This run uses the IHP SG13G2 PDK with a modified .lib file. The gates' delay, capacitance and power values were changed, so the results differ from those of the original IHP SG13G2. The other PDK files (.lef, .gds, wire RC) are unchanged.

--- config.mk ---
export PLATFORM = ihp-sg13g2
export DESIGN_NAME = axi4_lite_mst_arbiter_flat
export DESIGN_NICKNAME = d
export VERILOG_FILES = /design/src/rtl/axi4_lite_mst_arbiter_if.sv /design/src/rtl/axi4_lite_mst_arbiter.sv /design/src/flat_wrapper.sv
export SDC_FILE = /design/constraint.sdc
export NUM_CORES = 1
export LEC_CHECK = 0
export BUFFER_PORTS_ARGS = -buffer_cell sg13g2_buf_2
export CORE_UTILIZATION = 48
export DETAILED_ROUTE_END_ITERATION = 7
export LIB_FILES = /design/modified/sg13g2_stdcell_typ_1p20V_25C.lib
export PLACE_DENSITY = 0.86
export SYNTH_ARGS = -nofsm -noshare
export SYNTH_HDL_FRONTEND = slang
export SYNTH_SLANG_ARGS = --single-unit
--- constraint.sdc ---
create_clock -name i_clk -period 1 [get_ports i_clk]
set_input_delay 0.15 -clock i_clk [delete_from_list [all_inputs] [get_ports i_clk]]
set_output_delay 0.15 -clock i_clk [all_outputs]
set_load 0.005 [all_outputs]
--- src/rtl/axi4_lite_mst_arbiter_if.sv ---
// AXI4-Lite master-side channel bundle for axi4_lite_mst_arbiter.
// The master modport is the arbiter side and the slave modport is the register-slave side.
interface axi4_lite_mst_arbiter_if #(
  parameter int ADDR_W = 4,
  parameter int DATA_W = 32
);
  logic [ADDR_W-1:0]     m_awaddr;
  logic [2:0]            m_awprot;
  logic                  m_awvalid;
  logic                  m_awready;
  logic [DATA_W-1:0]     m_wdata;
  logic [DATA_W/8-1:0]   m_wstrb;
  logic                  m_wvalid;
  logic                  m_wready;
  logic [1:0]            m_bresp;
  logic                  m_bvalid;
  logic                  m_bready;
  logic [ADDR_W-1:0]     m_araddr;
  logic [2:0]            m_arprot;
  logic                  m_arvalid;
  logic                  m_arready;
  logic [DATA_W-1:0]     m_rdata;
  logic [1:0]            m_rresp;
  logic                  m_rvalid;
  logic                  m_rready;

  modport master (
    output m_awaddr, m_awprot, m_awvalid, input m_awready,
    output m_wdata, m_wstrb, m_wvalid, input m_wready,
    input  m_bresp, m_bvalid, output m_bready,
    output m_araddr, m_arprot, m_arvalid, input m_arready,
    input  m_rdata, m_rresp, m_rvalid, output m_rready
  );

  modport slave (
    input  m_awaddr, m_awprot, m_awvalid, output m_awready,
    input  m_wdata, m_wstrb, m_wvalid, output m_wready,
    output m_bresp, m_bvalid, input m_bready,
    input  m_araddr, m_arprot, m_arvalid, output m_arready,
    output m_rdata, m_rresp, m_rvalid, input m_rready
  );
endinterface

--- src/rtl/axi4_lite_mst_arbiter.sv ---
// Round-robin arbiter sharing one AXI4-Lite master port between NUM_REQ requesters, one transaction in flight.
// Define AXI4_LITE_MST_ARB_FIXED_PRIO_EN for fixed priority (lowest index wins) instead of round-robin.
module axi4_lite_mst_arbiter #(
  parameter int NUM_REQ = 2,
  parameter int ADDR_W  = 4,
  parameter int DATA_W  = 32
) (
  input  logic                          i_clk,
  input  logic                          i_sync_rst_n,
  input  logic [NUM_REQ-1:0]            i_req_valid,
  output logic [NUM_REQ-1:0]            o_req_ready,
  input  logic [NUM_REQ-1:0]            i_req_we,
  input  logic [NUM_REQ*ADDR_W-1:0]     i_req_addr,
  input  logic [NUM_REQ*DATA_W-1:0]     i_req_wdata,
  input  logic [NUM_REQ*(DATA_W/8)-1:0] i_req_wstrb,
  output logic [NUM_REQ-1:0]            o_rsp_valid,
  output logic [DATA_W-1:0]             o_rsp_rdata,
  output logic [1:0]                    o_rsp_resp,
  axi4_lite_mst_arbiter_if.master       m_axi
);
  localparam int PTR_W  = (NUM_REQ > 1) ? $clog2(NUM_REQ) : 1;
  localparam int STRB_W = DATA_W / 8;

  typedef enum logic [2:0] {
    IDLE    = 3'd0,
    WR_REQ  = 3'd1,
    WR_RESP = 3'd2,
    RD_REQ  = 3'd3,
    RD_RESP = 3'd4,
    RSP     = 3'd5
  } state_e;

  state_e              state_q, state_d;
  logic [PTR_W-1:0]    ptr_s;
  logic [PTR_W-1:0]    grant_q;
  logic [ADDR_W-1:0]   addr_q;
  logic [DATA_W-1:0]   wdata_q;
  logic [STRB_W-1:0]   wstrb_q;
  logic [DATA_W-1:0]   rdata_q;
  logic [1:0]          resp_q;
  logic                aw_done_q, w_done_q;

  logic                win_found_s;
  logic [PTR_W-1:0]    win_idx_s, cand_s;
  logic [NUM_REQ-1:0]  win_onehot_s, grant_onehot_s;
  logic                sel_we_s;
  logic [ADDR_W-1:0]   sel_addr_s;
  logic [DATA_W-1:0]   sel_wdata_s;
  logic [STRB_W-1:0]   sel_wstrb_s;
  logic                aw_ok_s, w_ok_s;
  logic                aw_valid_s, w_valid_s, b_ready_s, ar_valid_s, r_ready_s;

`ifdef AXI4_LITE_MST_ARB_FIXED_PRIO_EN
  assign ptr_s = '0;
`else
  logic [PTR_W-1:0] ptr_q;

  // Round-robin pointer advances past the requester that just got its response.
  always_ff @(posedge i_clk) begin
    if (!i_sync_rst_n) begin
      ptr_q <= '0;
    end else if (state_q == RSP) begin
      ptr_q <= (grant_q == PTR_W'(NUM_REQ - 1)) ? '0 : grant_q + 1'b1;
    end else begin
      ptr_q <= ptr_q;
    end
  end

  assign ptr_s = ptr_q;
`endif

  // First valid requester at or after the pointer, wrapping around.
  always_comb begin
    win_found_s = 1'b0;
    win_idx_s   = '0;
    cand_s      = '0;
    for (int i = 0; i < NUM_REQ; i++) begin
      cand_s      = PTR_W'((int'(ptr_s) + i) % NUM_REQ);
      win_idx_s   = (!win_found_s && i_req_valid[cand_s]) ? cand_s : win_idx_s;
      win_found_s = win_found_s | i_req_valid[cand_s];
    end
  end

  // Select the winning requester's command fields.
  always_comb begin
    sel_we_s    = 1'b0;
    sel_addr_s  = '0;
    sel_wdata_s = '0;
    sel_wstrb_s = '0;
    for (int k = 0; k < NUM_REQ; k++) begin
      sel_we_s    = sel_we_s    | ((win_idx_s == PTR_W'(k)) & i_req_we[k]);
      sel_addr_s  = sel_addr_s  | ((win_idx_s == PTR_W'(k)) ? i_req_addr[k*ADDR_W +: ADDR_W] : '0);
      sel_wdata_s = sel_wdata_s | ((win_idx_s == PTR_W'(k)) ? i_req_wdata[k*DATA_W +: DATA_W] : '0);
      sel_wstrb_s = sel_wstrb_s | ((win_idx_s == PTR_W'(k)) ? i_req_wstrb[k*STRB_W +: STRB_W] : '0);
    end
  end

  assign win_onehot_s   = NUM_REQ'(1) << win_idx_s;
  assign grant_onehot_s = NUM_REQ'(1) << grant_q;
  assign aw_ok_s        = aw_done_q | m_axi.m_awready;
  assign w_ok_s         = w_done_q  | m_axi.m_wready;

  // FSM state register.
  always_ff @(posedge i_clk) begin
    if (!i_sync_rst_n) begin
      state_q <= IDLE;
    end else begin
      state_q <= state_d;
    end
  end

  // FSM next-state logic.
  always_comb begin
    state_d = state_q;
    case (state_q)
      IDLE:    state_d = win_found_s ? (sel_we_s ? WR_REQ : RD_REQ) : IDLE;
      WR_REQ:  state_d = (aw_ok_s && w_ok_s) ? WR_RESP : WR_REQ;
      WR_RESP: state_d = m_axi.m_bvalid ? RSP : WR_RESP;
      RD_REQ:  state_d = m_axi.m_arready ? RD_RESP : RD_REQ;
      RD_RESP: state_d = m_axi.m_rvalid ? RSP : RD_RESP;
      RSP:     state_d = IDLE;
      default: state_d = IDLE;
    endcase
  end

  // FSM output decode; AW and W valids drop independently once each handshake is recorded.
  always_comb begin
    o_req_ready = '0;
    o_rsp_valid = '0;
    aw_valid_s  = 1'b0;
    w_valid_s   = 1'b0;
    b_ready_s   = 1'b0;
    ar_valid_s  = 1'b0;
    r_ready_s   = 1'b0;
    case (state_q)
      IDLE:    o_req_ready = win_found_s ? win_onehot_s : '0;
      WR_REQ: begin
        aw_valid_s = ~aw_done_q;
        w_valid_s  = ~w_done_q;
      end
      WR_RESP: b_ready_s   = 1'b1;
      RD_REQ:  ar_valid_s  = 1'b1;
      RD_RESP: r_ready_s   = 1'b1;
      RSP:     o_rsp_valid = grant_onehot_s;
      default: o_rsp_valid = '0;
    endcase
  end

  // Command capture, handshake tracking and response capture.
  always_ff @(posedge i_clk) begin
    if (!i_sync_rst_n) begin
      grant_q   <= '0;
      addr_q    <= '0;
      wdata_q   <= '0;
      wstrb_q   <= '0;
      rdata_q   <= '0;
      resp_q    <= 2'b00;
      aw_done_q <= 1'b0;
      w_done_q  <= 1'b0;
    end else begin
      case (state_q)
        IDLE: begin
          aw_done_q <= 1'b0;
          w_done_q  <= 1'b0;
          if (win_found_s) begin
            grant_q <= win_idx_s;
            addr_q  <= sel_addr_s;
            wdata_q <= sel_wdata_s;
            wstrb_q <= sel_wstrb_s;
          end
        end
        WR_REQ: begin
          aw_done_q <= aw_ok_s;
          w_done_q  <= w_ok_s;
        end
        WR_RESP: begin
          if (m_axi.m_bvalid) begin
            resp_q  <= m_axi.m_bresp;
            rdata_q <= '0;
          end
        end
        RD_RESP: begin
          if (m_axi.m_rvalid) begin
            resp_q  <= m_axi.m_rresp;
            rdata_q <= m_axi.m_rdata;
          end
        end
        default: begin
        end
      endcase
    end
  end

  assign m_axi.m_awaddr  = addr_q;
  assign m_axi.m_awprot  = 3'b000;
  assign m_axi.m_awvalid = aw_valid_s;
  assign m_axi.m_wdata   = wdata_q;
  assign m_axi.m_wstrb   = wstrb_q;
  assign m_axi.m_wvalid  = w_valid_s;
  assign m_axi.m_bready  = b_ready_s;
  assign m_axi.m_araddr  = addr_q;
  assign m_axi.m_arprot  = 3'b000;
  assign m_axi.m_arvalid = ar_valid_s;
  assign m_axi.m_rready  = r_ready_s;
  assign o_rsp_rdata     = rdata_q;
  assign o_rsp_resp      = resp_q;
endmodule

--- src/flat_wrapper.sv ---
// flat-port wrapper written by rule: the top's interface ports become plain ports
module axi4_lite_mst_arbiter_flat 
#(
  parameter int NUM_REQ = 2,
  parameter int ADDR_W  = 4,
  parameter int DATA_W  = 32
)
  (i_clk, i_sync_rst_n, i_req_valid, o_req_ready, i_req_we, i_req_addr, i_req_wdata, i_req_wstrb, o_rsp_valid, o_rsp_rdata, o_rsp_resp, m_axi_m_awaddr, m_axi_m_awprot, m_axi_m_awvalid, m_axi_m_awready, m_axi_m_wdata, m_axi_m_wstrb, m_axi_m_wvalid, m_axi_m_wready, m_axi_m_bresp, m_axi_m_bvalid, m_axi_m_bready, m_axi_m_araddr, m_axi_m_arprot, m_axi_m_arvalid, m_axi_m_arready, m_axi_m_rdata, m_axi_m_rresp, m_axi_m_rvalid, m_axi_m_rready);
  axi4_lite_mst_arbiter_if #(.ADDR_W(ADDR_W), .DATA_W(DATA_W)) m_axi_i ();
  input  logic i_clk;
  input  logic i_sync_rst_n;
  input  logic [NUM_REQ-1:0] i_req_valid;
  output logic [NUM_REQ-1:0] o_req_ready;
  input  logic [NUM_REQ-1:0] i_req_we;
  input  logic [NUM_REQ*ADDR_W-1:0] i_req_addr;
  input  logic [NUM_REQ*DATA_W-1:0] i_req_wdata;
  input  logic [NUM_REQ*(DATA_W/8)-1:0] i_req_wstrb;
  output logic [NUM_REQ-1:0] o_rsp_valid;
  output logic [DATA_W-1:0] o_rsp_rdata;
  output logic [1:0] o_rsp_resp;
  output wire logic [$bits(m_axi_i.m_awaddr)-1:0] m_axi_m_awaddr;
  output wire logic [$bits(m_axi_i.m_awprot)-1:0] m_axi_m_awprot;
  output wire logic [$bits(m_axi_i.m_awvalid)-1:0] m_axi_m_awvalid;
  input wire logic [$bits(m_axi_i.m_awready)-1:0] m_axi_m_awready;
  output wire logic [$bits(m_axi_i.m_wdata)-1:0] m_axi_m_wdata;
  output wire logic [$bits(m_axi_i.m_wstrb)-1:0] m_axi_m_wstrb;
  output wire logic [$bits(m_axi_i.m_wvalid)-1:0] m_axi_m_wvalid;
  input wire logic [$bits(m_axi_i.m_wready)-1:0] m_axi_m_wready;
  input wire logic [$bits(m_axi_i.m_bresp)-1:0] m_axi_m_bresp;
  input wire logic [$bits(m_axi_i.m_bvalid)-1:0] m_axi_m_bvalid;
  output wire logic [$bits(m_axi_i.m_bready)-1:0] m_axi_m_bready;
  output wire logic [$bits(m_axi_i.m_araddr)-1:0] m_axi_m_araddr;
  output wire logic [$bits(m_axi_i.m_arprot)-1:0] m_axi_m_arprot;
  output wire logic [$bits(m_axi_i.m_arvalid)-1:0] m_axi_m_arvalid;
  input wire logic [$bits(m_axi_i.m_arready)-1:0] m_axi_m_arready;
  input wire logic [$bits(m_axi_i.m_rdata)-1:0] m_axi_m_rdata;
  input wire logic [$bits(m_axi_i.m_rresp)-1:0] m_axi_m_rresp;
  input wire logic [$bits(m_axi_i.m_rvalid)-1:0] m_axi_m_rvalid;
  output wire logic [$bits(m_axi_i.m_rready)-1:0] m_axi_m_rready;
  assign m_axi_m_awaddr = m_axi_i.m_awaddr;
  assign m_axi_m_awprot = m_axi_i.m_awprot;
  assign m_axi_m_awvalid = m_axi_i.m_awvalid;
  assign m_axi_i.m_awready = m_axi_m_awready;
  assign m_axi_m_wdata = m_axi_i.m_wdata;
  assign m_axi_m_wstrb = m_axi_i.m_wstrb;
  assign m_axi_m_wvalid = m_axi_i.m_wvalid;
  assign m_axi_i.m_wready = m_axi_m_wready;
  assign m_axi_i.m_bresp = m_axi_m_bresp;
  assign m_axi_i.m_bvalid = m_axi_m_bvalid;
  assign m_axi_m_bready = m_axi_i.m_bready;
  assign m_axi_m_araddr = m_axi_i.m_araddr;
  assign m_axi_m_arprot = m_axi_i.m_arprot;
  assign m_axi_m_arvalid = m_axi_i.m_arvalid;
  assign m_axi_i.m_arready = m_axi_m_arready;
  assign m_axi_i.m_rdata = m_axi_m_rdata;
  assign m_axi_i.m_rresp = m_axi_m_rresp;
  assign m_axi_i.m_rvalid = m_axi_m_rvalid;
  assign m_axi_m_rready = m_axi_i.m_rready;
  axi4_lite_mst_arbiter #(.NUM_REQ(NUM_REQ), .ADDR_W(ADDR_W), .DATA_W(DATA_W)) u_core (.i_clk(i_clk), .i_sync_rst_n(i_sync_rst_n), .i_req_valid(i_req_valid), .o_req_ready(o_req_ready), .i_req_we(i_req_we), .i_req_addr(i_req_addr), .i_req_wdata(i_req_wdata), .i_req_wstrb(i_req_wstrb), .o_rsp_valid(o_rsp_valid), .o_rsp_rdata(o_rsp_rdata), .o_rsp_resp(o_rsp_resp), .m_axi(m_axi_i));
endmodule
--- ihp-sg13g2_excerpts/config.mk ---
# Excerpt of ihp-sg13g2/config.mk
# A value set with ?= is a default, which the design's own settings replace.
export DONT_USE_CELLS += \
sg13g2_lgcp_1 \
sg13g2_sighold \
sg13g2_slgcp_1 \
sg13g2_dfrbp_2
export MIN_ROUTING_LAYER    ?= Metal2
export MAX_ROUTING_LAYER    ?= Metal5
--- ihp-sg13g2_excerpts/tech.lef ---
# Excerpt of ihp-sg13g2/lef/sg13g2_tech.lef
LAYER Metal2
  TYPE ROUTING ;
  DIRECTION VERTICAL ;
  PITCH 0.48 ;
  WIDTH 0.20 ;
END Metal2
LAYER Metal3
  TYPE ROUTING ;
  DIRECTION HORIZONTAL ;
  PITCH 0.42 ;
  WIDTH 0.20 ;
END Metal3
LAYER Metal4
  TYPE ROUTING ;
  DIRECTION VERTICAL ;
  PITCH 0.48 ;
  WIDTH 0.20 ;
END Metal4
LAYER Metal5
  TYPE ROUTING ;
  DIRECTION HORIZONTAL ;
  PITCH 0.42 ;
  WIDTH 0.20 ;
END Metal5
# Excerpt of ihp-sg13g2/lef/sg13g2_stdcell.lef
SITE CoreSite
  CLASS CORE ;
  SIZE 0.48 BY 3.78 ;
END CoreSite
--- ihp-sg13g2_excerpts/setRC.tcl ---
# Excerpt of ihp-sg13g2/setRC.tcl
# kohm/um and pF/um, for estimates until the routed wires are extracted.
set_layer_rc -layer Metal2 -resistance 2.53519E-03 -capacitance 1.69121E-04
set_layer_rc -layer Metal3 -resistance 1.54329E-03 -capacitance 1.82832E-04
set_layer_rc -layer Metal4 -resistance 6.31424E-04 -capacitance 1.66454E-04
set_layer_rc -layer Metal5 -resistance 6.84051E-04 -capacitance 8.57431E-05
set_wire_rc -signal -resistance 2.07259E-03 -capacitance 1.73072E-04
set_wire_rc -clock -resistance 2.48603E-03 -capacitance 1.44812E-04
--- ihp-sg13g2_excerpts/modified/cells.lib ---
/* modified .lib (not the original values) */
/* Excerpt of the modified library that the flow read. Cells: for some kinds of gate, the type with
   the most total area after synthesis (run 1). Some cells of the worst setup path after layout (run
   1) are included. Delay tables are given for some arcs of that path, cut to the rows and columns
   near its slews and loads. Further tables are examples, with their first few index points only.
   Other cells, attributes and tables are omitted. */
/* /design/modified/sg13g2_stdcell_typ_1p20V_25C.lib (modified) */
library (sg13g2_stdcell_typ_1p20V_25C) {
  delay_model : table_lookup;
  capacitive_load_unit (1,pf);
  leakage_power_unit : "1pW";
  time_unit : "1ns";
  voltage_unit : "1V";
  nom_voltage : 1.2;
  power_lut_template (POWER_7x7ds1) {
    variable_1 : input_transition_time;
    variable_2 : total_output_net_capacitance;
  }
  lu_table_template (TIMING_DELAY_7x7ds1) {
    variable_1 : input_net_transition;
    variable_2 : total_output_net_capacitance;
  }
  power_lut_template (passive_POWER_7x1ds1) {
    variable_1 : input_transition_time;
  }
  cell (sg13g2_a21oi_1) {
    area : 9.072;
    cell_leakage_power : 57.2385;
    pin (Y) {
      direction : "output";
      function : "!((A1*A2)+B1)";
      timing () {
        related_pin : "A1";
        timing_sense : negative_unate;
        timing_type : combinational;
        cell_rise (TIMING_DELAY_7x7ds1) {
          index_1 ("0.0186, 0.0966");
          index_2 ("0.001, 0.0234, 0.039");
          values ( \
            "0.0258006, 0.0982867, 0.147805", \
            "0.0399563, 0.116139, 0.16589" \
          );
        }
      }
      internal_power () {
        related_pin : "B1";
        rise_power (POWER_7x7ds1) {
          index_1 ("0.0186, 0.0966, 0.174");
          index_2 ("0.001, 0.0234");
          values ( \
            "0.00160949, 0.00193062", \
            "0.00156683, 0.00175201", \
            "0.00167735, 0.00169707" \
          );
        }
      }
    }
    pin (A1) {
      direction : "input";
      capacitance : 0.00286322;
    }
    pin (A2) {
      direction : "input";
      capacitance : 0.00289702;
    }
    pin (B1) {
      direction : "input";
      capacitance : 0.00273438;
    }
  }
  cell (sg13g2_and2_1) {
    area : 9.072;
    cell_leakage_power : 67.4289;
    pin (X) {
      direction : "output";
      function : "(A*B)";
      timing () {
        related_pin : "A";
        timing_sense : positive_unate;
        timing_type : combinational;
        cell_rise (TIMING_DELAY_7x7ds1) {
          index_1 ("0.0186, 0.0966");
          index_2 ("0.001, 0.0234, 0.039");
          values ( \
            "0.0424304, 0.0864525, 0.114422", \
            "0.0630318, 0.107677, 0.135598" \
          );
        }
      }
    }
    pin (A) {
      direction : "input";
      capacitance : 0.00302565;
    }
    pin (B) {
      direction : "input";
      capacitance : 0.00301798;
    }
  }
  cell (sg13g2_buf_2) {
    area : 9.072;
    pin (X) {
      direction : "output";
      function : "A";
      timing () {
        related_pin : "A";
        timing_sense : positive_unate;
        timing_type : combinational;
        cell_rise (TIMING_DELAY_7x7ds1) {
          index_1 ("0.0186, 0.0966");
          index_2 ("0.001, 0.0468");
          values ( \
            "0.0499008, 0.11232", \
            "0.0832225, 0.146603" \
          );
        }
      }
    }
    pin (A) {
      direction : "input";
      capacitance : 0.0024883;
    }
  }
  cell (sg13g2_buf_8) {
    area : 23.5872;
    cell_leakage_power : 574.933;
    pin (X) {
      direction : "output";
      function : "A";
    }
    pin (A) {
      direction : "input";
      capacitance : 0.00813749;
    }
  }
  cell (sg13g2_dfrbpq_1) {
    area : 48.9888;
    cell_leakage_power : 245.048;
    pin (Q) {
      direction : "output";
      function : "IQ";
    }
    pin (CLK) {
      direction : "input";
      capacitance : 0.0026035;
      internal_power () {
        rise_power (passive_POWER_7x1ds1) {
          index_1 ("0.0186, 0.0966, 0.174");
          values ( \
            "0.00894791, 0.00863501, 0.00865639" \
          );
        }
      }
    }
    pin (D) {
      direction : "input";
      capacitance : 0.00133444;
    }
    pin (RESET_B) {
      direction : "input";
      capacitance : 0.00478146;
    }
    ff (IQ,IQN) {
      clear : "RESET_B'";
      clocked_on : "CLK";
      next_state : "D";
    }
  }
  cell (sg13g2_dfrbpq_2) {
    area : 50.8032;
    pin (Q) {
      direction : "output";
      function : "IQ";
      timing () {
        related_pin : "CLK";
        timing_sense : non_unate;
        timing_type : rising_edge;
        cell_fall (TIMING_DELAY_7x7ds1) {
          index_1 ("0.0186, 0.0966");
          index_2 ("0.001, 0.0468");
          values ( \
            "0.136773, 0.187919", \
            "0.167586, 0.218673" \
          );
        }
      }
    }
    pin (CLK) {
      direction : "input";
      capacitance : 0.00261232;
    }
    pin (D) {
      direction : "input";
      capacitance : 0.00133788;
    }
    pin (RESET_B) {
      direction : "input";
      capacitance : 0.00482288;
    }
    ff (IQ,IQN) {
      clear : "RESET_B'";
      clocked_on : "CLK";
      next_state : "D";
    }
  }
  cell (sg13g2_inv_1) {
    area : 5.4432;
    cell_leakage_power : 44.7323;
    pin (Y) {
      direction : "output";
      function : "!(A)";
      timing () {
        related_pin : "A";
        timing_sense : negative_unate;
        timing_type : combinational;
        cell_rise (TIMING_DELAY_7x7ds1) {
          index_1 ("0.0186, 0.0966, 0.174");
          index_2 ("0.001, 0.0234");
          values ( \
            "0.0121332, 0.0500892", \
            "0.0235017, 0.0751536", \
            "0.029181, 0.0950077" \
          );
        }
      }
    }
    pin (A) {
      direction : "input";
      capacitance : 0.00361299;
    }
  }
  cell (sg13g2_mux2_1) {
    area : 18.144;
    cell_leakage_power : 150.267;
    pin (X) {
      direction : "output";
      function : "(!S*A0)+(S*A1)";
      timing () {
        related_pin : "A0";
        timing_sense : positive_unate;
        timing_type : combinational;
        cell_rise (TIMING_DELAY_7x7ds1) {
          index_1 ("0.0186, 0.0966");
          index_2 ("0.001, 0.0234, 0.039");
          values ( \
            "0.068431, 0.1296, 0.168049", \
            "0.0991918, 0.160649, 0.199182" \
          );
        }
      }
    }
    pin (A0) {
      direction : "input";
      capacitance : 0.0035313;
    }
    pin (A1) {
      direction : "input";
      capacitance : 0.00366345;
    }
    pin (S) {
      direction : "input";
      capacitance : 0.00641389;
    }
  }
  cell (sg13g2_nand2_1) {
    area : 7.2576;
    cell_leakage_power : 56.8719;
    pin (Y) {
      direction : "output";
      function : "!(A*B)";
      internal_power () {
        related_pin : "B";
        rise_power (POWER_7x7ds1) {
          index_1 ("0.0186, 0.0966");
          index_2 ("0.001, 0.0234, 0.039");
          values ( \
            "0.00117007, 0.00125857, 0.00124377", \
            "0.00107857, 0.00117692, 0.00118003" \
          );
        }
      }
    }
    pin (A) {
      direction : "input";
      capacitance : 0.00303023;
    }
    pin (B) {
      direction : "input";
      capacitance : 0.00312703;
    }
  }
  cell (sg13g2_nand2b_1) {
    area : 9.072;
    pin (Y) {
      direction : "output";
      function : "!(!A_N*B)";
      timing () {
        related_pin : "B";
        timing_sense : negative_unate;
        timing_type : combinational;
        cell_fall (TIMING_DELAY_7x7ds1) {
          index_1 ("0.0186, 0.0966");
          index_2 ("0.001, 0.0234");
          values ( \
            "0.0333128, 0.116605", \
            "0.0538288, 0.14781" \
          );
        }
      }
    }
    pin (A_N) {
      direction : "input";
      capacitance : 0.00235429;
    }
    pin (B) {
      direction : "input";
      capacitance : 0.00317664;
    }
  }
  cell (sg13g2_nor2_1) {
    area : 7.2576;
    cell_leakage_power : 60.5342;
    pin (Y) {
      direction : "output";
      function : "!(A+B)";
    }
    pin (A) {
      direction : "input";
      capacitance : 0.00331434;
    }
    pin (B) {
      direction : "input";
      capacitance : 0.00318178;
    }
  }
  cell (sg13g2_nor3_2) {
    area : 16.3296;
    pin (Y) {
      direction : "output";
      function : "!(A+B+C)";
      timing () {
        related_pin : "B";
        timing_sense : negative_unate;
        timing_type : combinational;
        cell_rise (TIMING_DELAY_7x7ds1) {
          index_1 ("0.0186, 0.0966");
          index_2 ("0.001, 0.0468, 0.078");
          values ( \
            "0.0342897, 0.142779, 0.215522", \
            "0.0472991, 0.158199, 0.231228" \
          );
        }
      }
    }
    pin (A) {
      direction : "input";
      capacitance : 0.00627806;
    }
    pin (B) {
      direction : "input";
      capacitance : 0.00626946;
    }
    pin (C) {
      direction : "input";
      capacitance : 0.00607332;
    }
  }
  cell (sg13g2_o21ai_1) {
    area : 9.072;
    cell_leakage_power : 51.9224;
    pin (Y) {
      direction : "output";
      function : "!((A1+A2)*B1)";
      timing () {
        related_pin : "A1";
        timing_sense : negative_unate;
        timing_type : combinational;
        cell_rise (TIMING_DELAY_7x7ds1) {
          index_1 ("0.0186, 0.0966");
          index_2 ("0.001, 0.0234, 0.039");
          values ( \
            "0.0487943, 0.163248, 0.241618", \
            "0.0696043, 0.186903, 0.265481" \
          );
        }
      }
    }
    pin (A1) {
      direction : "input";
      capacitance : 0.00340527;
    }
    pin (A2) {
      direction : "input";
      capacitance : 0.00337401;
    }
    pin (B1) {
      direction : "input";
      capacitance : 0.00324173;
    }
  }
  cell (sg13g2_or2_1) {
    area : 9.072;
    cell_leakage_power : 83.8734;
    pin (X) {
      direction : "output";
      function : "(A+B)";
      timing () {
        related_pin : "A";
        timing_sense : positive_unate;
        timing_type : combinational;
        cell_rise (TIMING_DELAY_7x7ds1) {
          index_1 ("0.0186, 0.0966");
          index_2 ("0.001, 0.0234");
          values ( \
            "0.0298744, 0.0648407", \
            "0.0495711, 0.0848148" \
          );
        }
      }
    }
    pin (A) {
      direction : "input";
      capacitance : 0.00246875;
    }
    pin (B) {
      direction : "input";
      capacitance : 0.00229712;
    }
  }
  cell (sg13g2_tiehi) {
    area : 7.2576;
    cell_leakage_power : 31.9364;
    pin (L_HI) {
      direction : "output";
      function : "1";
    }
  }
}
(results with the modified .lib)
Yosys cells after proc, flatten, opt, wreduce, memory -nomap -nowiden:

Cells that the tools add are included.

* mux-type cells: 36
* equal/unequal tests: 7
* shift operators: 2
* $mul: 0
* $lt $le $gt $ge: 2
* add/sub/neg operators: 2
* bitwise logic cells: 12
* divide/modulo/power cells: 0
* reduce and logical (&&, ||, !) cells: 8

Operators with widths (count)
* 32-bit two-way mux: 4
* 32-bit one-hot mux with 2 select lines: 1
* 32-bit OR: 1
* 4-bit two-way mux: 4
* 3-bit one-hot mux with 5 select lines: 1
* 2-bit two-way mux: 7
* 1-bit two-way mux: 13
* 3-bit two-way mux: 3
* 4-bit OR: 2
* 3-bit by 2-bit == test with 1-bit output (second input constant): 2
* 3-bit == test (second input constant): 2
* 1-bit by 2-bit < comparator with 1-bit output (second input constant): 2
* 2-bit != test (second input constant): 2
* 1-bit OR: 4
* 1-bit one-hot mux with 2 select lines: 2
* 2-bit one-hot mux with 2 select lines: 1
* 2-bit nonzero test: 2
* 1-bit by 1-bit << shifter with 2-bit output (first input constant): 2
* 3-bit by 1-bit == test with 1-bit output (second input constant): 1
* 3-bit logical NOT: 1
* 1-bit NOT: 3
* 3-bit AND reduction: 1
* 1-bit adder (second input constant): 2
* 1-bit AND: 2
* 3 further kinds: 4

* RAM bits: 0
* ROM bits: 0
* logic and storage cells: 79
* latch bits: 0
* input port bits: 127
* memories: 0
* flip-flop bits (word level): 81

Depth between registers and ports, before layout:

Gate-level depths: netlist (run 1).

* word-level depth: 11
* gate-level depth with buffers: 7

Least setup slack after synthesis (run 1):

OpenSTA, ideal clock, no wires.

* kind: flip-flop to flip-flop
* start: reg u_core.state_q[1]
* end: reg u_core.rdata_q[3], in the netlist u_core.o_rsp_rdata[3]
* setup slack: 281 ps
* period minus slack after synthesis: 719 ps
* data arrival time: 622 ps
* required time: 903 ps
* cell stages (with the launch flop): 7
* buffers on the path: 2
* setup time: 97 ps
* cells stage by stage: dfrbpq_1 > buf_16 > nand3b_1 > a21oi_2 > buf_8 > nand3_1 > a21oi_1

* longest elaborated chain between the ends: 3
* elaborated cells between the ends (all ways): 7
* classes of those cells: eq/ne: 4; mux: 1; reduce/logical: 2

RTL lines
* start, declared: RTL line axi4_lite_mst_arbiter.sv:33 `state_e state_q, state_d;`
* start signal, assigned: RTL line axi4_lite_mst_arbiter.sv:108 `state_q <= state_d;`
* 3-bit == test or 3-bit by 2-bit == test with 1-bit output (tied branches): RTL line axi4_lite_mst_arbiter.sv:161 `case (state_q)`
* 2-bit != test (no source line) or 2-bit nonzero test (tied branches)
* 3-bit AND reduction (no source line)
* end signal, assigned: RTL line axi4_lite_mst_arbiter.sv:185 `rdata_q <= m_axi.m_rdata;`
* end, declared: RTL line axi4_lite_mst_arbiter.sv:39 `logic [DATA_W-1:0] rdata_q;`

Several ways; a longest one is shown, not always the timed one.
A chain may end at the register's enable or synchronous reset.

Worst setup path in the final report (run 1):

* start: reg u_core.state_q[0]
* end: out o_req_ready[0]

* longest elaborated chain between the ends: 2

RTL lines
* 3-bit logical NOT: RTL line axi4_lite_mst_arbiter.sv:135 `case (state_q)`
* 2-bit two-way mux: RTL line axi4_lite_mst_arbiter.sv:135
* end, declared: RTL line flat_wrapper.sv:13 `output logic [NUM_REQ-1:0] o_req_ready;`

No other way between the ends.

Cells and area after synthesis (run 1), for the excerpt's cell types:

Cells by type
* dfrbpq_1: count 81, total area 3968.1 um2
* a21oi_1: count 121, total area 1097.7 um2
* nand2_1: count 74, total area 537.1 um2
* o21ai_1: count 44, total area 399.2 um2
* buf_8: count 8, total area 188.7 um2
* buf_2: count 10, total area 90.7 um2
* nor2_1: count 9, total area 65.3 um2
* nand2b_1: count 5, total area 45.4 um2
* or2_1: count 5, total area 45.4 um2
* and2_1: count 4, total area 36.3 um2
* mux2_1: count 2, total area 36.3 um2
* nor3_2: count 1, total area 16.3 um2
* inv_1: count 2, total area 10.9 um2
* tiehi: count 1, total area 7.3 um2
* types not in the excerpt (17): count 86, total area 872.7 um2
* total: count 453, total area 7417.2 um2

Cell delays on the worst setup path of the routed design (run 1):

Extracted parasitics: loads include the wires, and delays are computed at the effective capacitance, not at the whole load.

* kind: flip-flop to output port
* launch clock arrival: 0.2822 ns

Arcs
* dfrbpq_2: arc CLK->Q, edge in and out rise->fall, wire delay to the input 0.0000 ns, input transition 0.0289 ns, load 0.0310 pF, cell delay 0.1742 ns, output arrival 0.4564 ns
* nor3_2: arc B->Y, edge in and out fall->rise, wire delay to the input 0.0002 ns, input transition 0.0492 ns, load 0.0201 pF, cell delay 0.0849 ns, output arrival 0.5414 ns
* nand2b_1: arc B->Y, edge in and out rise->fall, wire delay to the input 0.0003 ns, input transition 0.0828 ns, load 0.0075 pF, cell delay 0.0768 ns, output arrival 0.6186 ns
* buf_4: arc A->X, edge in and out fall->fall, wire delay to the input 0.0001 ns, input transition 0.0534 ns, load 0.0424 pF, cell delay 0.0957 ns, output arrival 0.7143 ns
* nor2_1: arc B->Y, edge in and out fall->rise, wire delay to the input 0.0010 ns, input transition 0.0413 ns, load 0.0034 pF, cell delay 0.0300 ns, output arrival 0.7454 ns
* buf_2: arc A->X, edge in and out rise->rise, wire delay to the input 0.0000 ns, input transition 0.0263 ns, load 0.0080 pF, cell delay 0.0626 ns, output arrival 0.8080 ns

* data arrival time: 0.8082 ns
* required time: 0.8500 ns
* setup slack: 0.0418 ns

(results with the modified .lib)
==> results.ini, run 1 <==
[floorplanning]
taps = 0
start_util_pct = 49.5
io_pins = 220
num_rows = 32
die_h_um = 159
die_area_um2 = 25400
coreArea_um2 = 15000
die_x_um = 159

[clock_network]
cts_sinks = 81
clk_pin_slew_ns = 0.03
cts.path.max_buffers = 2
cts_tree = done
cts_root_buffer = buf_4
clkLatencyLatePin_ns = 0.29
cts_made_buffers = 17
h-tree-depth = 4

[yosys]
yosysWarnings = 1
avgSynthCellArea_um2 = 16.4
seq_area_frac_synth_pct = 53.5
synthCells = 453
ys_types = 31
syn_area_um2 = 7420
ys_seq_elements = 81

[global_route]
grt_pass1_vias = 5086
grt_pass1_wl_um = 37100
grt_max_degree = 17
antenna_found_initial = 0
gr-total-overflow = 0
grt.total_usage_pct = 12.9

[finish]
fin_nets = 1024
syn2layout_area_growth_pct = 66.2
drive_gt1_share_pct = 31.0
design_area_um2 = 12300
final_cell_mix = 239 x buf_2, 121 x a21oi_1, 114 x dlygate4sd3_1
finish.utilization_pct = 82.3
diodes = 0
final_common_cell = buf_2

[detailed_routing]
metal4_length_um = 2160
wl_metal2_um = 13400
totalWireLength_um = 26300
wl_per_cell_um = 28.9
drtIter0Drc = 475
wl_metal3_um = 10800
drcViolationCount = 0
antenna_left = 0
vias = 5183
first_pass_iters = 5
post_drt_via_cell_ratio = 5.70

[timing]
setup_violations = 0
tns_ns = 0
clock_skew_ns = 0.00438
drv_slew = 0
hold_viol = 0
fmax_mhz = 1040
whs_ns = 0.0213
worst_pin_slew_ns = 0.197
drv_fanout = 1
slew_headroom_pct = 92.1
finalCritPeriodShare_pct = 95.8
finalCriticalPeriod_ns = 0.958

[pwr]
power-per-cell-area_nw_per_um2 = 699
p_int_mw = 6.13
p_leak_nw = 191
p_seq_share_pct = 51.1
power_mw = 8.62
pwr-share-comb_pct = 26.0
ir_drop_uv = 13800
p_clk_share_pct = 22.9
switchingPower_mw = 2.49
switching_share_pct = 28.9

[place]
port_buffers = 213
post-dp-hpwl_um = 16700
globalplace.congestion = 0.610
place_area_um2 = 9840

[setup_path]
criticalPathCategory = flip-flop to output pin
crit_arrival_ns = 0.81
start_kind = flip-flop
cp-end-kind = output pin
cp_max_fo = 8
cp_data_required_time_ns = 0.85

[min_path]
hold_class = input port to flip-flop

[job]
maxCapViolations = 0

[status]
status = finished, violations left
violations = fanout limit

area by class of cell:
cell class,instances,area [µm²]
Timing Repair Buffer,389,4360
Sequential cell,81,3970
Multi-Input combinational cell,317,2810
Fill cell,513,2650
Tie cell,87,631
Clock buffer,32,528
Inverter,4,29.0
final timing paths:
path / from / to / slack [ns] / cells past startpoint
setup / recovery: u_core.state_q[0] / o_req_ready[0] / 0.04 / 5
hold / removal: i_req_wstrb[4] / u_core.m_axi.m_wstrb[0] / 0.02 / 3
setup reg to reg: u_core.ptr_q / u_core.m_axi.m_araddr[0] / 0.05 / 6
hold reg to reg: u_core.aw_done_q / u_core.aw_done_q / 0.21 / 2
timing repair:
action                                  4_1_cts  5_1_grt
hold buffers                                104       10
setup buffers                                 0        4
endpoints found under the setup margin        4        8
pin swaps                                     0        2
endpoints found under the hold margin        71       10
resized for setup                             9        9
gates cloned                                  0        0
cell families (layout without fill, tap and decap cells):
kind of cell	after synthesis	in the layout	synth area share, %
AOI/OAI and AO/OA	170	170	21.1
and+or+nand+nor	145	145	16.1
DFF	81	81	53.5
buffers and inverters	53	425	8.61
other	2	87	0.196
muxes	2	2	0.489
state kept, by name (all words and copies together) (netlist names):
register / cells
u_core.m_axi.m_wdata: 32
u_core.o_rsp_rdata: 32
u_core.m_axi.m_araddr: 4
u_core.m_axi.m_wstrb: 4
u_core.state_q: 3
u_core.o_rsp_resp: 2
u_core.aw_done_q: 1
u_core.grant_q: 1
u_core.ptr_q: 1
u_core.w_done_q: 1
through the flow:
step,cells,worst slack [ns]
after CTS,896,0.00377
after global routing,910,-0.00428
after floorplan,538,0.281
final,910,0.0418
after detailed placement,760,0.133
after global placement,760,0.159
layer usage:
layer	vias to the layer above	global-route usage [%]	share of wire (%)
Metal5	-	0	0.087
Metal4	8	1.10	8.2
Metal3	325	18.9	41
Metal2	2411	33.6	51
Metal1	2439	-	-
critical path, cell delays in order (launching register included):
cell and delay (ns):
dfrbpq_2 0.17, nor3_2 0.08, nand2b_1 0.08, buf_4 0.10, nor2_1 0.03, buf_2 0.06
cells in the mapped netlist:
cell	n	area (µm²)
a21o_1	2	25.4
a21oi_1	121	1100
a21oi_2	1	14.5
a221oi_1	1	14.5
a22oi_1	1	10.8
and2_1	4	36.3
and3_1	1	12.7
buf_1	25	181
buf_16	2	90.7
buf_2	10	90.7
buf_4	4	58.1
buf_8	8	189
dfrbpq_1	81	3970
inv_1	2	10.9
inv_2	1	7.26
inv_4	1	10.9
mux2_1	2	36.3
nand2_1	74	537
nand2_2	6	65.3
nand2b_1	5	45.4
nand3_1	33	299
nand3b_1	2	25.4
nor2_1	9	65.3
nor2b_1	3	27.2
nor2b_2	1	12.7
nor3_1	1	9.07
nor3_2	1	16.3
o21ai_1	44	399
or2_1	5	45.4
tiehi	1	7.26
tielo	1	7.26
power groups by stage:
| stage | Combinational (mW) | Sequential [mW] | Clock [mW] |
|---|---|---|---|
| after global routing | 2.44 | 4.44 | 2.13 |
| after detailed placement | 1.80 | 4.39 | 0 |
| after CTS | 2.03 | 4.37 | 1.98 |
| after global placement | 1.74 | 4.37 | 0 |
| after floorplan | 1.06 | 4.34 | 0 |
| final | 2.24 | 4.40 | 1.97 |
(Power assumes the default switching activity.)
==> inputs of run 2 (changes only) <==
- BUFFER_PORTS_ARGS: -buffer_cell sg13g2_buf_2 -> not set
- CORE_UTILIZATION: 48 -> 59
- CTS_BUF_LIST: not set -> sg13g2_buf_16
- DONT_BUFFER_PORTS: not set -> 1
- PLACE_DENSITY: 0.86 -> 0.82
(results with the modified .lib)
==> results.ini, run 2 (synthesized netlist as in run 1, its figures left out) <==
[floorplanning]
die_x_um = 147  ; -7.6%
coreArea_um2 = 12300  ; -18%
io_pins = 220  ; unchanged
num_rows = 29  ; -9.4%
die_area_um2 = 21600  ; -15%
start_util_pct = 60.5  ; +11 points
taps = 0  ; unchanged
die_h_um = 147  ; -7.6%

[setup_path]
r2r_end = u_core.o_rsp_rdata[16]
cp_max_fo = 8  ; unchanged
crit_arrival_ns = 0.80  ; about the same
r2r_cells = 6  ; unchanged
cp-startpoint = u_core.state_q[2]
cp-endpoint = o_req_ready[0]
cp_data_required_time_ns = 0.85  ; about the same
criticalPathCategory = flip-flop to output pin
reg2reg_slack_ns = 0.10  ; +0.05 ns
cp-end-kind = output pin
start_kind = flip-flop
crit-reg2reg-launch = u_core.state_q[2]

[finish]
syn2layout_area_growth_pct = 17.2
nFillCells = 552  ; +7.6%
fin_nets = 688  ; -33%
final_common_cell = a21oi_1
drive_gt1_share_pct = 6.27  ; -25 points
diodes = 0  ; unchanged
finish.utilization_pct = 70.9  ; -11 points
final_cell_mix = 121 x a21oi_1, 81 x dfrbpq_1, 81 x tiehi

[clock_network]
cts_setup_buffers = 0  ; unchanged
clkLatencyLatePin_ns = 0.18  ; -0.11 ns
cts.path.max_buffers = 2  ; unchanged
clk_pin_slew_ns = 0.02  ; about the same
cts_sinks = 81  ; unchanged
cts_root_buffer = buf_16
cts_tree = done
h-tree-depth = 4  ; unchanged
cts_resized = 0  ; -9
ctsHoldBuffers = 0  ; -100%
cts_made_buffers = 17  ; unchanged

[status]
status = finished, violations left
violations = fanout limit

[detailed_routing]
post_drt_via_cell_ratio = 6.06  ; +6.4%
drcViolationCount = 0  ; unchanged
drtIter0Drc = 188  ; -60%
wl_per_cell_um = 30.4  ; +5.0%
vias = 3477  ; -33%
first_pass_iters = 4  ; -1
totalWireLength_um = 17400  ; -34%
antenna_left = 0  ; unchanged

[place]
port_buffers = 0  ; -100%
post-dp-hpwl_um = 13800  ; -17%
globalplace.congestion = 0.596  ; -2.3%

[pwr]
p_leak_nw = 159  ; -16%
power-per-cell-area_nw_per_um2 = 990  ; +42%
ir_drop_uv = 12400  ; -9.8%

[timing]
hold_viol = 0  ; unchanged
worst_pin_slew_ns = 0.171  ; -0.0265 ns
finalCriticalPeriod_ns = 0.948  ; -0.00978 ns
rsz0062_at_grt = true
whs_ns = 0.0343  ; +0.0130 ns
clock_skew_ns = 0.00730  ; +0.00291 ns
slew_headroom_pct = 93.2  ; +1.1 points
setup_violations = 0  ; unchanged
drv_fanout = 1  ; unchanged
fmax_mhz = 1050  ; +1.0%
drv_slew = 0  ; unchanged
tns_ns = 0  ; unchanged
finalCritPeriodShare_pct = 94.8  ; -0.98 points

[global_route]
grt_max_degree = 47  ; +30
antenna_found_initial = 0  ; unchanged
grt_pass1_vias = 3512  ; -31%
grt_pass1_wl_um = 25900  ; -30%
gr-total-overflow = 0  ; unchanged
grt.total_usage_pct = 10.8  ; -2.1 points

[job]
maxCapViolations = 0  ; unchanged

[min_path]
hold_class = input port to flip-flop
hold_start = i_sync_rst_n

[run 2: routing by layer]
metal	wire length (µm)	GRT usage, %
Metal5	32	0
Metal3	7480	15.9
Metal2	9360	28.9
Metal4	574	0.0639
[run 2: critical path: stages (launching register included)]
cell      delay, ns
dfrbpq_1       0.17
nor3_2         0.10
nand2b_1       0.09
buf_2          0.10
buf_2          0.10
nor2_1         0.05
[run 2: worst min path at each step]
stage                          endpoint  slack [ns]  cells after the start
3_3_place_gp               u_core.ptr_q        0.20                      2
4_1_cts        u_core.m_axi.m_wdata[29]        0.03                      2
3_5_place_dp               u_core.ptr_q        0.21                      2
5_1_grt        u_core.m_axi.m_wdata[25]        0.02                      2
6_report        u_core.m_axi.m_wdata[6]        0.03                      2
2_1_floorplan              u_core.ptr_q        0.19                      2
[run 2: cell type report]
| class | instances | area [µm²] | area share (%) |
|---|---|---|---|
| repair buffers | 53 | 414 | 4.76 |
| inverters | 4 | 29.0 | 0.334 |
| tie cells | 87 | 631 | 7.27 |
| multi-input cells | 317 | 2800 | 32.2 |
| clock inverters | 15 | 81.6 | 0.939 |
| flip-flops and latches | 81 | 3970 | 45.7 |
| clock buffers | 17 | 771 | 8.87 |
[run 2: stage by stage]
step	instances	instance area (µm²)	power (mW)	worst slack (ns)
after floorplan	538	8030	5.40	0.281
after global placement	541	7830	5.63	0.212
after detailed placement	542	7830	5.69	0.0942
after CTS	574	8690	8.63	0.00339
after global routing	574	8690	9.01	-0.0397
final	574	8690	8.60	0.0516
[run 2: power breakdown]
| part | switching (mW) | internal (mW) |
|---|---|---|
| clock network | 1.08 | 1.84 |
| registers | 0.310 | 4.15 |
| logic | 0.884 | 0.347 |
==> inputs of run 3 (changes only) <==
- clock period: 1 -> 1.2 ns (I/O delays scaled with it)
(results with the modified .lib)
==> results.ini, run 3 (synthesized netlist as in run 1, its figures left out) <==
[setup_path]
crit-reg2reg-launch = u_core.state_q[0]
cp_top_family = simple AND/OR/NAND/NOR gates
slowest_delay_ns = 0.20  ; +0.03 ns
cp_cell_sequence = nor3_2 > nand2b_1 > buf_4 > nor2_1
cp_max_fo = 8  ; unchanged
cp-startpoint = u_core.state_q[0]
cp_data_required_time_ns = 1.02  ; +0.17 ns
crit_slowest_cell = nand2b_1
path_buf_inv = 1  ; -1
crit_arrival_ns = 0.86  ; +0.06 ns
cp-end-kind = output pin
start_kind = flip-flop
criticalPathCategory = flip-flop to output pin

[detailed_routing]
wl_per_cell_um = 30.3  ; -0.24%
drtIter0Drc = 216  ; +15%
first_pass_iters = 4  ; unchanged
metal4_length_um = 517  ; -9.9%
post_drt_via_cell_ratio = 6.06  ; about the same
vias = 3460  ; -0.49%
wl_metal2_um = 9280  ; -0.85%
totalWireLength_um = 17300  ; -0.76%
drcViolationCount = 0  ; unchanged
antenna_left = 0  ; unchanged
wl_metal3_um = 7520  ; +0.49%

[timing]
slew_headroom_pct = 91.1  ; -2.1 points
whs_ns = 0.0659  ; +0.0316 ns
clock_skew_ns = 0.00394  ; -0.00336 ns
setup_violations = 0  ; unchanged
drv_fanout = 1  ; unchanged
worst_pin_slew_ns = 0.224  ; +0.0539 ns
drv_slew = 0  ; unchanged
tns_ns = 0  ; unchanged
setup_slack_ns = 0.161  ; +0.110 ns
finalCritPeriodShare_pct = 86.6
fmax_mhz = 963
rsz0062_at_grt = false
hold_viol = 0  ; unchanged
finalCriticalPeriod_ns = 1.04

[finish]
fin_cells = 571  ; -0.52%
drive_gt1_share_pct = 6.13  ; -0.14 points
fin_nets = 685  ; -0.44%
final_common_cell = a21oi_1
diodes = 0  ; unchanged
final_cell_mix = 121 x a21oi_1, 81 x dfrbpq_1, 81 x tiehi
syn2layout_area_growth_pct = 17.1  ; about the same

[pwr]
p_leak_nw = 160  ; about the same
power-per-cell-area_nw_per_um2 = 825  ; -17%
ir_drop_uv = 8460  ; -32%

[min_path]
hold_class = input port to flip-flop
hold_start = i_sync_rst_n

[clock_network]
cts_resized = 0  ; unchanged
cts_tree = done
cts.path.max_buffers = 2  ; unchanged
cts_made_buffers = 17  ; unchanged
clk_pin_slew_ns = 0.02  ; about the same
clkLatencyLatePin_ns = 0.18  ; about the same
h-tree-depth = 4  ; unchanged
cts_setup_buffers = 0  ; unchanged
ctsHoldBuffers = 0  ; unchanged
cts_sinks = 81  ; unchanged
cts_root_buffer = buf_16

[global_route]
grt_max_degree = 47  ; unchanged
gr-total-overflow = 0  ; unchanged
antenna_found_initial = 0  ; unchanged
grt.total_usage_pct = 10.7  ; -0.11 points
grt_pass1_vias = 3432  ; -2.3%
grt_pass1_wl_um = 25500  ; -1.6%

[floorplanning]
die_area_um2 = 21600  ; unchanged
taps = 0  ; unchanged
start_util_pct = 60.5  ; unchanged
io_pins = 220  ; unchanged
die_x_um = 147  ; unchanged
die_h_um = 147  ; unchanged
coreArea_um2 = 12300  ; unchanged
num_rows = 29  ; unchanged

[job]
maxCapViolations = 0  ; unchanged

[status]
status = finished, violations left
violations = fanout limit

[place]
globalplace.congestion = 0.596  ; about the same
post-dp-hpwl_um = 13900  ; +0.28%
dp.cells = 539  ; -0.55%
place_ws_ns = 0.293  ; +0.198 ns
port_buffers = 0  ; unchanged

[run 3: cell count changes in the layout (fill, tap and decap cells not counted)]
| cell | change |
|---|---|
| buf_1 | -2 |
| buf_2 | -4 |
| buf_4 | +3 |
[run 3: area by class of cell]
| type | count | area, µm² |
|---|---|---|
| multi-input combinational | 317 | 2800 |
| sequential | 81 | 3970 |
| clock buffer | 17 | 771 |
| clock inverter | 15 | 81.6 |
| inverter | 4 | 29.0 |
| timing repair buffer | 50 | 406 |
| fill | 556 | 3580 |
| tie | 87 | 631 |
[run 3: metrics by stage]
stage	utilization [%]	instance area [µm²]	power (mW)
finish	70.8	8680	7.16
global route	70.8	8680	7.50
CTS	70.8	8680	7.19
detailed placement	63.9	7830	4.75
global placement	63.9	7830	4.69
floorplan	-	8030	4.50
[run 3: power by group]
part | total (mW) | internal (mW) | switching [mW]
Clock | 2.41 | 1.53 | 0.882
Sequential | 3.73 | 3.46 | 0.267
Combinational | 1.03 | 0.287 | 0.739
Total | 7.16 | 5.28 | 1.89
[run 3: worst paths after layout]
kind / endpoint / slack, ns / cells after the start
worst max-delay path: o_req_ready[0] / 0.16 / 4
worst min-delay path: u_core.m_axi.m_wdata[16] / 0.07 / 2
worst max register to register: u_core.m_axi.m_wdata[26] / 0.28 / 6
worst min register to register: u_core.ptr_q / 0.22 / 2
[run 3: per-layer routing]
layer   GRT usage (%)  part of all wire [%]  vias to the layer above
Metal1              -                     -                     1747
Metal2           27.9                    54                     1602
Metal3           16.4                    43                      111
Metal4              0                   3.0                        0
Metal5              0                     0                        -
